--- src/rtl/sar_pkg.sv ---
// Shared definitions for the successive-approximation search engine and the
// comparator it drives.
package sar_pkg;

  localparam int WIDTH_DEFAULT = 4;

  typedef enum logic [1:0] {
    IDLE   = 2'd0,
    SEARCH = 2'd1,
    DONE   = 2'd2
  } state_t;

endpackage

--- src/rtl/sar_search_if.sv ---
// Handshake between the search engine (master) and whatever starts it and
// supplies the comparator result (slave).
interface sar_search_if #(
  parameter int WIDTH = sar_pkg::WIDTH_DEFAULT
);
  logic             start;
  logic             cmp_gt;
  logic [WIDTH-1:0] guess;
  logic             busy;
  logic             done;
  logic [WIDTH-1:0] result;

  modport master (
    input  start,
    input  cmp_gt,
    output guess,
    output busy,
    output done,
    output result
  );

  modport slave (
    output start,
    output cmp_gt,
    input  guess,
    input  busy,
    input  done,
    input  result
  );
endinterface

--- src/rtl/sar_search.sv ---
// Binary search over 0..2^WIDTH-1 through a single a > guess comparator bit;
// one compare per cycle, WIDTH compares per search.
module sar_search
  import sar_pkg::*;
#(
  parameter int WIDTH = WIDTH_DEFAULT
) (
  input  logic         clk,
  input  logic         reset,
  sar_search_if.master bus
);

  localparam int SW = $clog2(WIDTH) + 1;

  state_t           state, state_nxt;
  logic [WIDTH-1:0] lo, lo_nxt;
  logic [WIDTH-1:0] hi, hi_nxt;
  logic [SW-1:0]    step, step_nxt;
  logic [WIDTH-1:0] result_q, result_nxt;
  logic [WIDTH-1:0] guess_c;

  // Midpoint formed in WIDTH+1 bits so lo+hi cannot wrap.
  function automatic logic [WIDTH-1:0] midpoint(input logic [WIDTH-1:0] l,
                                                input logic [WIDTH-1:0] h);
    logic [WIDTH:0] s;
    s = {1'b0, l} + {1'b0, h};
    return s[WIDTH:1];
  endfunction

  always_ff @(posedge clk) begin
    if (reset) begin
      state    <= IDLE;
      lo       <= '0;
      hi       <= '0;
      step     <= '0;
      result_q <= '0;
    end else begin
      state    <= state_nxt;
      lo       <= lo_nxt;
      hi       <= hi_nxt;
      step     <= step_nxt;
      result_q <= result_nxt;
    end
  end

  always_comb begin
    state_nxt  = state;
    lo_nxt     = lo;
    hi_nxt     = hi;
    step_nxt   = step;
    result_nxt = result_q;
    guess_c    = '0;
    unique case (state)
      IDLE: begin
        if (bus.start) begin
          state_nxt = SEARCH;
          lo_nxt    = '0;
          hi_nxt    = '1;
          step_nxt  = '0;
        end
      end
      SEARCH: begin
        guess_c = midpoint(lo, hi);
        if (bus.cmp_gt) lo_nxt = guess_c + 1'b1;
        else            hi_nxt = guess_c;
        step_nxt = step + 1'b1;
        // The last compare narrows to one value; capture it so result is
        // already valid during the DONE cycle.
        if (step == SW'(WIDTH - 1)) begin
          state_nxt  = DONE;
          result_nxt = lo_nxt;
        end
      end
      DONE: begin
        state_nxt = IDLE;
      end
      default: state_nxt = IDLE;
    endcase
  end

  assign bus.guess  = guess_c;
  assign bus.busy   = (state == SEARCH);
  assign bus.done   = (state == DONE);
  assign bus.result = result_q;

endmodule

--- src/flat_wrapper.sv ---
// flat-port wrapper written by rule: the top's interface ports become plain ports
module sar_search_flat import sar_pkg::*;
#(
  parameter int WIDTH = WIDTH_DEFAULT
)
  (clk, reset, bus_start, bus_cmp_gt, bus_guess, bus_busy, bus_done, bus_result);
  sar_search_if #(.WIDTH(WIDTH)) bus_i ();
  input  logic clk;
  input  logic reset;
  input wire logic [$bits(bus_i.start)-1:0] bus_start;
  input wire logic [$bits(bus_i.cmp_gt)-1:0] bus_cmp_gt;
  output wire logic [$bits(bus_i.guess)-1:0] bus_guess;
  output wire logic [$bits(bus_i.busy)-1:0] bus_busy;
  output wire logic [$bits(bus_i.done)-1:0] bus_done;
  output wire logic [$bits(bus_i.result)-1:0] bus_result;
  assign bus_i.start = bus_start;
  assign bus_i.cmp_gt = bus_cmp_gt;
  assign bus_guess = bus_i.guess;
  assign bus_busy = bus_i.busy;
  assign bus_done = bus_i.done;
  assign bus_result = bus_i.result;
  sar_search #(.WIDTH(WIDTH)) u_core (.clk(clk), .reset(reset), .bus(bus_i));
endmodule
--- config.mk ---
export PLATFORM = ihp-sg13g2
export DESIGN_NAME = sar_search_flat
export DESIGN_NICKNAME = d
export VERILOG_FILES = /design/src/rtl/sar_pkg.sv /design/src/rtl/sar_search_if.sv /design/src/rtl/sar_search.sv /design/src/flat_wrapper.sv
export SDC_FILE = /design/constraint.sdc
export NUM_CORES = 1
export LEC_CHECK = 0
export BUFFER_PORTS_ARGS = -buffer_cell sg13g2_buf_2
export CORE_UTILIZATION = 40
export DETAILED_ROUTE_END_ITERATION = 10
export RECOVER_POWER = 100
export SETUP_SLACK_MARGIN = 0.4
export SYNTH_ARGS = -nofsm -noshare
export SYNTH_HDL_FRONTEND = slang
export SYNTH_SLANG_ARGS = --single-unit
--- constraint.sdc ---
create_clock -name clk -period 2 [get_ports clk]
set_input_delay 0.4 -clock clk [delete_from_list [all_inputs] [get_ports clk]]
set_output_delay 0.4 -clock clk [all_outputs]
set_load 0.005 [all_outputs]
==> metrics.cfg, run 1 <==
[die]
die_width_um = 104
floorplan.die.height_um = 104
die-area_sq_um = 10800
row_count = 17
io_pins = 14
design.core.area_sq_um = 4410
initial_utilization_pct = 43.1
n_tap_cell = 0

[drt]
vias = 976
drt_first_pass_iters = 4
via_to_cell_ratio = 5.67
totalWireLength_um = 3550
route.detailed.wl_per_inst_um = 20.6
dr_wl_metal3_um = 1550
dr_wl_metal4_um = 211
detail_route.wirelength.metal2_um = 1780
dr.first_iter.drc_count = 60
post-route-drc-count = 0
remaining_antenna_violation_count = 0

[clock_network]
cts-hold-fix-buffers = 0
clock_latency_ps = 200
h_tree_level_count = 2
path_clk_slew_ps = 60
cts_root_buffer = sg13g2_buf_2
cts_sinks = 17
maximum_root_to_sink_buffer_count = 2
tritoncts = built
cts_buffers = 5

[sta]
setup_viol = 0
hold_violations_final = 0
largest_clock_skew_in_the_final_design_ps = 10.2
fin_crit_sh_pct = 75.3
tightest_slew_ps = 251
timing.max_slew.rel_slack_pct = 90.0
rsz_0062_raised_after_global_routing = true
pins_over_their_fanout_limit = 0
setup_tns_ps = 0
timing.fmax_ghz = 0.664
fin_crit_ps = 1510
final-max-slew-violation-count = 0

[cells_and_area]
layout-drive-gt1-share_pct = 7.56
insertedDiodeCount = 0
layout.core_utilization_pct = 50.5
count_of_filler_cells_inserted_in_the_layout = 277
area_growth_pct = 17.2
layout.cells.most_common = sg13g2_nor2_1
seq_area_sq_um = 838
layout.cell_area.non_filler_sq_um = 2230
multiInputGateArea_sq_um = 969
mostFrequentLayoutCells = 24 x sg13g2_nor2_1, 21 x sg13g2_buf_1, 17 x sg13g2_tiehi
fin_nets = 175

[yosys]
post_synth_instance_area_sq_um = 1900
seq_area_frac_synth_pct = 43.8
yosys_register_bits = 17
synth_cell_types = 27
syn_inst = 127
synthesis.area_per_instance_sq_um = 15.0
yosysWarnings = 1

[critical_path]
path_delay_family = compound AO/OA/AOI/OAI gates
setup_crit_path_kind = reg -> out
critical_path.startpoint_type = flop
cp_num_buf_inv = 1
cpMaxStageDelayCell = sg13g2_dfrbpq_1
crit_fanout = 5
timing.critical_path.to_type = output port
cp_slowest_stage_delay_ps = 220
cp.arrival_ps = 1110
worst_path_most_repeated_cell = sg13g2_o21ai_1
cp_cell_sequence = a22oi_1, o21ai_1, and2_1, a21o_1, o21ai_1, nor2_1, buf_1
worstPathRequired_ps = 1600

[global_routing]
global_route.overflow_total = 0
track_usage_pct = 4.99
initial_antenna_violation_count = 0
first_global_vias = 972
grt_max_degree = 9
first_pass_grt_wire_length_um = 5720

[job]
maxCapViolCount = 0

[power_and_ir_drop]
vdd.ir_drop.worst_v = 0.00240
cellLeakagePower_uw = 0.141
power.switching_uw = 142
clock_power_share_pct = 18.9
combinationalPowerShare_pct = 12.8
p_per_area_nw_per_um2 = 318
netSwitchingFraction_pct = 20.0
power.internal_uw = 566
sequentialPowerShare_pct = 68.4

[placement]
placement.io_buffers = 13
place_area_sq_um = 2120
hpwl_um = 2660
final_replace_weighted_congestion = 0.474

[status]
outcome = completed

[hold_path]
holdCritPathClass = reg -> reg

-- path summary, 6_finish.rpt --
check	startpoint	to	slack [ps]	cells after the start
setup reg to reg	u_core.lo[2]	u_core.lo[3]	660	6
setup / recovery	u_core.lo[1]	bus_guess[3]	490	7
hold reg to reg	u_core.bus.result[2]	u_core.bus.result[2]	300	2
hold / removal	u_core.bus.result[2]	u_core.bus.result[2]	300	2
-- power groups by stage --
stage | logic (uW) | registers (uW) | clock network [uW]
after floorplan | 66.7 | 487 | 0
final | 90.2 | 484 | 133
after global placement | 85.4 | 490 | 0
after CTS | 87.6 | 483 | 140
after global routing | 101 | 484 | 158
after detailed placement | 85.9 | 491 | 0
-- per-layer routing --
layer / up-vias / global-route usage [%] / share of wire (%)
Metal5: - / 0 / 0
Metal1: 517 / - / -
Metal4: 0 / 0 / 6.0
Metal3: 28 / 7.94 / 44
Metal2: 431 / 12.6 / 50
-- Yosys cell counts, drive strengths merged --
cell	instances	area, sq um
a21o	6	76.2
a21oi	5	50.8
a221oi	4	58.1
a22oi	5	54.2
and2	6	56.2
buf	4	30.8
dfrbpq	17	833
inv	8	45.4
mux2	3	54.4
nand2	10	79.8
nand2b	2	18.1
nand3	1	9.07
nand3b	6	76.2
nand4	1	10.9
nor2	24	174
nor3	4	36.3
o21ai	10	90.7
or2	1	9.07
or3	1	12.7
tiehi	1	7.26
xnor2	4	58.1
xor2	4	58.1
-- per-stage QoR --
stage                     hold slack [ps]  worst slack [ps]  power (uW)  instances
final                                 302               495         707        172
after detailed placement              293               556         577        155
after global routing                  320               341         743        172
after global placement                285               616         575        155
after floorplan                       282               769         554        143
after CTS                             309               442         710        165
-- repair_timing --
| item | in CTS | in global routing |
|---|---|---|
| endpoints found under the hold margin | 0 | 0 |
| pin swaps | 2 | 3 |
| resized for setup | 0 | 4 |
| setup buffers | 2 | 7 |
| setup endpoints to repair | 2 | 2 |
-- layout make-up --
type	count	share of cell area, %
Multi-Input combinational cell	97	43.5
Inverter	8	2.04
Clock buffer	5	2.04
Clock inverter	3	0.733
Tie cell	17	5.54
Sequential cell	17	37.7
Timing Repair Buffer	25	8.48
-- kinds of logic (layout without fill, tap and decap cells) --
kind of cell              count (synthesis)  in the layout  synth area share (%)
and+or+nand+nor                          56             56                  25.4
other                                     1             17                 0.382
muxes                                     3              3                  2.87
AOI/OAI and AO/OA                        30             30                  17.4
DFF                                      17             17                  43.8
buffers and inverters                    12             41                  4.01
xor gates and xnor gates                  8              8                  6.11
-- sequential cells by signal, summed over array words and instances, names as in the netlist --
signal	count
u_core.bus.result	4
u_core.hi	4
u_core.lo	4
u_core.step	3
u_core.state	2
-- worst register-to-register path: stages, from the launching register on --
cell	delay (ps)
sg13g2_dfrbpq_1	240
sg13g2_xnor2_1	170
sg13g2_mux2_1	220
sg13g2_a21oi_1	220
sg13g2_mux2_1	180
sg13g2_nand3b_1	90
sg13g2_o21ai_1	90
Note: power is estimated with default switching activity, not from simulation.
==> run 2: changes to the inputs <==
==> constraint.sdc (replaced) <==
create_clock -name clk -period 1.4 [get_ports clk]
set_input_delay 0.28 -clock clk [delete_from_list [all_inputs] [get_ports clk]]
set_output_delay 0.28 -clock clk [all_outputs]
set_load 0.005 [all_outputs]
==> run 2 against run 1 <==
Non-clock buffer count is 36 higher. Setup slack worse by 480 ps. Clock-buffer cell count stayed put. Critical endpoint unchanged. Largest cell class unchanged. Flip-flop and latch count stayed put. Critical path type unchanged. Critical path depth stayed put.
==> metrics.cfg, run 2 (same netlist as run 1, synthesis figures left out) <==
[global_routing]
first_global_vias = 1022  ; +5.1%
track_usage_pct = 5.48  ; +0.49 points
first_pass_grt_wire_length_um = 6340  ; +11%
grt_max_degree = 9  ; unchanged
global_route.overflow_total = 0  ; unchanged
initial_antenna_violation_count = 0  ; unchanged

[power_and_ir_drop]
power.switching_uw = 221  ; +56%
power.internal_uw = 845  ; +49%
design_power_total_uw = 1070  ; +51%
p_per_area_nw_per_um2 = 412  ; +30%
combinationalPowerShare_pct = 17.5  ; +4.7 points
vdd.ir_drop.worst_v = 0.00264  ; +10%
netSwitchingFraction_pct = 20.7  ; +0.69 points
clock_power_share_pct = 17.6  ; -1.3 points
cellLeakagePower_uw = 0.124  ; -12%
sequentialPowerShare_pct = 64.9  ; -3.5 points

[drt]
route.top_layer_used = Metal5
post-route-drc-count = 0  ; unchanged
vias = 1141  ; +17%
detail_route.wirelength.metal2_um = 2240  ; +25%
dr_wl_metal3_um = 1620  ; +4.1%
totalWireLength_um = 4090  ; +15%
via_to_cell_ratio = 5.49  ; -3.3%
dr.first_iter.drc_count = 82  ; +37%
drt_first_pass_iters = 4  ; unchanged
remaining_antenna_violation_count = 0  ; unchanged
dr_wl_metal4_um = 232  ; +10%
route.detailed.wl_per_inst_um = 19.7  ; -4.6%

[clock_network]
path_clk_slew_ps = 50  ; about the same
cts-hold-fix-buffers = 0  ; unchanged
cts_root_buffer = sg13g2_buf_2
cts_sinks = 17  ; unchanged
h_tree_level_count = 2  ; unchanged
cts_buffers = 5  ; unchanged
maximum_root_to_sink_buffer_count = 2  ; unchanged
clock_latency_ps = 190  ; about the same
tritoncts = built

[sta]
setup_viol = 0  ; unchanged
tightest_slew_ps = 191  ; -60.9 ps
fin_crit_sh_pct = 98.7
hold_violations_final = 0  ; unchanged
final-max-slew-violation-count = 0  ; unchanged
largest_clock_skew_in_the_final_design_ps = 5.49  ; -4.66 ps
rsz_0062_raised_after_global_routing = true
timing.fmax_ghz = 0.724
timing.max_slew.rel_slack_pct = 92.4  ; +2.4 points
pins_over_their_fanout_limit = 0  ; unchanged
holdWs_ps = 306  ; +3.92 ps
fin_crit_ps = 1380

[critical_path]
crit_fanout = 4  ; -1
r2r.worst_path.cells = 10  ; +4
setup_crit_path_kind = reg -> out
timing.critical_path.to_type = output port
r2r_slack_ps = 40  ; -620 ps
cp.arrival_ps = 1100  ; about the same
rr_endpoint = u_core.bus.result[2]
worstPathRequired_ps = 1120  ; -480 ps
critical_path.startpoint_type = flop
critical_path.reg2reg.startpoint = u_core.hi[1]

[cells_and_area]
multiInputGateArea_sq_um = 1010  ; +4.3%
count_of_filler_cells_inserted_in_the_layout = 262  ; -5.4%
fin_nets = 211  ; +21%
layout.cells.most_common = sg13g2_buf_1
area_growth_pct = 36.1
layout-drive-gt1-share_pct = 21.2  ; +14 points
seq_area_sq_um = 844  ; +0.65%
mostFrequentLayoutCells = 41 x sg13g2_buf_1, 24 x sg13g2_buf_2, 22 x sg13g2_nor2_1
insertedDiodeCount = 0  ; unchanged

[die]
floorplan.die.height_um = 104  ; unchanged
design.core.area_sq_um = 4410  ; unchanged
n_tap_cell = 0  ; unchanged
die_width_um = 104  ; unchanged
initial_utilization_pct = 43.1  ; unchanged
die-area_sq_um = 10800  ; unchanged
io_pins = 14  ; unchanged
row_count = 17  ; unchanged

[job]
maxCapViolCount = 0  ; unchanged

[hold_path]
holdCritPathClass = reg -> reg
hold-path-cell-count = 2  ; unchanged
holdPathEnd = u_core.bus.result[1]
hold_path.startpoint = u_core.bus.result[1]

[placement]
placement.io_buffers = 13  ; unchanged
final_replace_weighted_congestion = 0.456  ; -4.0%
hpwl_um = 2660  ; -0.27%

[status]
outcome = completed

[run 2: critical path, cell delays in order, from the launching register on]
cell and delay (ps):
sg13g2_dfrbpq_2 210, sg13g2_a22oi_1 80, sg13g2_o21ai_1 130, sg13g2_and2_2 140, sg13g2_a21o_1 110, sg13g2_o21ai_1 60
sg13g2_nor2_1 80, sg13g2_buf_2 90
[run 2: power by group through the flow]
stage / logic [uW] / clock network (uW) / registers (uW)
finish: 186 / 188 / 691
global placement: 123 / 0 / 702
CTS: 158 / 196 / 690
global route: 205 / 223 / 691
floorplan: 95.4 / 0 / 699
detailed placement: 126 / 0 / 702
[run 2: layout make-up]
| type | instances | area share [%] |
|---|---|---|
| clock inverters | 3 | 0.632 |
| inverters | 8 | 2.04 |
| clock buffers | 5 | 1.75 |
| multi-input cells | 97 | 39.1 |
| flip-flops and latches | 17 | 32.6 |
| tie cells | 17 | 4.77 |
| repair buffers | 61 | 19.1 |
[run 2: worst max-delay path by stage]
stage,end,from,cells past startpoint
after floorplan,u_core.bus.result[2],u_core.lo[1],6
after global placement,bus_guess[3],u_core.lo[0],7
after detailed placement,bus_guess[3],u_core.lo[0],7
after CTS,bus_guess[3],u_core.lo[0],7
after global routing,bus_guess[3],u_core.hi[1],7
final,bus_guess[3],u_core.hi[1],7
[run 2: per-stage QoR]
step           setup WS [ps]  std cells  setup TNS [ps]  instance area (sq um)  util, %
4_1_cts                 29.5        189               0                   2400     54.5
6_report                18.7        208               0                   2590     58.6
5_1_grt                 -110        208            -344                   2590     58.6
2_1_floorplan            281        143               0                   2020        -
3_5_place_dp             112        158               0                   2150     48.8
3_3_place_gp             174        158               0                   2150     48.8
[run 2: timing repair]
item                       in CTS  in global routing
pin swaps                      14                 15
setup buffers                  23                 19
setup endpoints to repair      14                 20
gates resized for setup         8                 15
hold endpoints to repair        0                  0
[run 2: per-layer routing]
layer	global-route usage (%)	vias up
Metal5	0	-
Metal2	14.6	494
Metal4	0	3
Metal1	-	590
Metal3	8.15	54
==> run 3: changes to the inputs <==
--- a/config.mk
+++ b/config.mk
@@ -5,10 +5,11 @@
 export SDC_FILE = /design/constraint.sdc
 export NUM_CORES = 1
 export LEC_CHECK = 0
-export BUFFER_PORTS_ARGS = -buffer_cell sg13g2_buf_2
 export CORE_UTILIZATION = 40
 export DETAILED_ROUTE_END_ITERATION = 10
+export DONT_BUFFER_PORTS = 1
 export RECOVER_POWER = 100
+export REMOVE_ABC_BUFFERS = 1
 export SETUP_SLACK_MARGIN = 0.4
 export SYNTH_ARGS = -nofsm -noshare
 export SYNTH_HDL_FRONTEND = slang
==> run 3 against run 2 <==
Cell area decreased by 10%. Total power is 2.5% lower. Core utilization is 6.1 points lower. Non-clock buffer count down 32. Sequential power is essentially flat. Setup slack improved by 72 ps. Sequential share of layout area is 3.8 points higher. First-iteration DRC count unchanged. Final cell count shrank 15%. Critical endpoint is now u_core.lo[1].
==> metrics.cfg, run 3 (same netlist as run 1, synthesis figures left out) <==
[sta]
fin_crit_sh_pct = 93.6  ; -5.1 points
fin_crit_ps = 1310  ; -71.6 ps
hold_violations_final = 0  ; unchanged
final-max-slew-violation-count = 0  ; unchanged
largest_clock_skew_in_the_final_design_ps = 9.64  ; +4.15 ps
setup_tns_ps = 0  ; unchanged
setup_viol = 0  ; unchanged
timing.fmax_ghz = 0.764  ; +5.5%
rsz_0062_raised_after_global_routing = true
tightest_slew_ps = 259  ; +68.7 ps
timing.max_slew.rel_slack_pct = 89.7  ; -2.7 points
holdWs_ps = 130  ; -176 ps
pins_over_their_fanout_limit = 0  ; unchanged

[drt]
vias = 1031  ; -9.6%
remaining_antenna_violation_count = 0  ; unchanged
dr.first_iter.drc_count = 82  ; unchanged
drt_first_pass_iters = 4  ; unchanged
via_to_cell_ratio = 5.86  ; +6.8%
totalWireLength_um = 3790  ; -7.4%
route.detailed.wl_per_inst_um = 21.5  ; +9.5%
post-route-drc-count = 0  ; unchanged

[cells_and_area]
layout-drive-gt1-share_pct = 14.2  ; -6.9 points
area_growth_pct = 22.0
layout.cells.most_common = sg13g2_buf_1
count_of_filler_cells_inserted_in_the_layout = 272  ; +3.8%
fin_nets = 179  ; -15%
seq_area_sq_um = 844  ; unchanged
layout.cell_area.non_filler_sq_um = 2320  ; -10%
final_cells = 176  ; -15%
multiInputGateArea_sq_um = 1010  ; +0.18%
insertedDiodeCount = 0  ; unchanged
mostFrequentLayoutCells = 26 x sg13g2_buf_1, 20 x sg13g2_nor2_1, 17 x sg13g2_tiehi

[hold_path]
hold_path.startpoint = reset
holdCritPathClass = in -> reg
hold-path-cell-count = 1  ; -1
holdPathEnd = u_core.step[2]

[clock_network]
tritoncts = built
cts_root_buffer = sg13g2_buf_2
clock_latency_ps = 200  ; about the same
cts_sinks = 17  ; unchanged
cts_buffers = 5  ; unchanged
h_tree_level_count = 2  ; unchanged
cts-hold-fix-buffers = 0  ; unchanged
maximum_root_to_sink_buffer_count = 2  ; unchanged
path_clk_slew_ps = 60  ; about the same

[power_and_ir_drop]
cellLeakagePower_uw = 0.137  ; +10%
design_power_total_uw = 1040  ; -2.5%
p_per_area_nw_per_um2 = 448  ; +8.8%
vdd.ir_drop.worst_v = 0.00353  ; +34%

[die]
floorplan.die.height_um = 104  ; unchanged
io_pins = 14  ; unchanged
n_tap_cell = 0  ; unchanged
die-area_sq_um = 10800  ; unchanged
row_count = 17  ; unchanged
die_width_um = 104  ; unchanged
initial_utilization_pct = 43.1  ; unchanged
design.core.area_sq_um = 4410  ; unchanged

[critical_path]
critical_path.reg2reg.startpoint = u_core.lo[1]
cp.arrival_ps = 1380  ; +280 ps
rr_endpoint = u_core.lo[1]
worstPathRequired_ps = 1470  ; +350 ps
r2r_slack_ps = 90  ; +50 ps
crit_fanout = 4  ; unchanged
setup_crit_path_kind = reg -> reg
timing.critical_path.to_type = flop
critical_path.startpoint_type = flop
r2r.worst_path.cells = 10  ; unchanged

[global_routing]
track_usage_pct = 5.28  ; -0.20 points
first_pass_grt_wire_length_um = 6140  ; -3.2%
grt_max_degree = 22  ; +13
global_route.overflow_total = 0  ; unchanged
initial_antenna_violation_count = 0  ; unchanged
first_global_vias = 1014  ; -0.78%

[placement]
hpwl_um = 2520  ; -5.3%
dp.cells = 141  ; -11%
place_area_sq_um = 2000  ; -7.2%
placement.io_buffers = 0  ; -13
final_replace_weighted_congestion = 0.467  ; +2.5%

[job]
maxCapViolCount = 0  ; unchanged

[status]
outcome = completed

[run 3: cell count changes in the layout (fill, tap and decap cells not counted)]
cell / change
sg13g2_a21oi_1: -1
sg13g2_a21oi_2: +1
sg13g2_buf_1: -15
sg13g2_buf_2: -17
sg13g2_inv_1: +2
sg13g2_inv_2: -1
sg13g2_inv_4: -1
sg13g2_nand2_1: +3
sg13g2_nand2_2: -3
sg13g2_nor2_1: -2
sg13g2_nor2_2: +2
[run 3: where the power goes]
part	switching, uW	internal (uW)	total [uW]
clock	117	77.4	194
sequential	10.6	680	691
combinational	84.1	69.7	154
[run 3: stage by stage]
stage          util [%]  worst slack (ps)
3_3_place_gp       45.3               154
4_1_cts            51.3              98.1
3_5_place_dp       45.3               124
5_1_grt            52.5             -3.26
2_1_floorplan         -               241
6_report           52.5              90.3
[run 3: layout make-up]
class                      instances  share of cell area [%]
clock buffer                       5                    1.96
clock inverter                     3                   0.705
inverter                           8                    1.96
multi-input combinational         97                    43.7
sequential                        17                    36.4
tie                               17                    5.32
timing repair buffer              29                    9.95
[run 3: how the worst max path moves through the flow]
| stage | from | end | cells past startpoint |
|---|---|---|---|
| 2_1_floorplan | u_core.lo[1] | u_core.bus.result[2] | 6 |
| 5_1_grt | u_core.lo[1] | bus_guess[1] | 7 |
| 3_3_place_gp | u_core.lo[2] | u_core.lo[3] | 6 |
| 4_1_cts | u_core.hi[1] | bus_guess[3] | 6 |
| 6_report | u_core.lo[1] | u_core.lo[1] | 10 |
| 3_5_place_dp | u_core.lo[1] | u_core.bus.result[2] | 6 |
[run 3: critical path, cell delays in order, from the launching register on]
cell and delay [ps]:
sg13g2_dfrbpq_2 210, sg13g2_a22oi_1 90, sg13g2_buf_1 90, sg13g2_buf_1 60, sg13g2_buf_1 60, sg13g2_nor2_1 70, sg13g2_xor2_1 190, sg13g2_buf_2 130
sg13g2_xor2_1 140, sg13g2_a22oi_1 80, sg13g2_nor2_1 80
[run 3: layer usage]
metal   GRT usage [%]  vias up  routed length [um]  share of wire [%]
Metal5              0        -                   0                  0
Metal4              0        0                 168                4.4
Metal3           7.20       42                1420                 38
Metal2           14.9      464                2200                 58
Metal1              -      525                   -                  -
[run 3: what timing repair did]
item | 4_1_cts | 5_1_grt
pin swaps | 12 | 9
resized for setup | 13 | 7
endpoints found under the setup margin | 13 | 17
setup buffers | 22 | 5
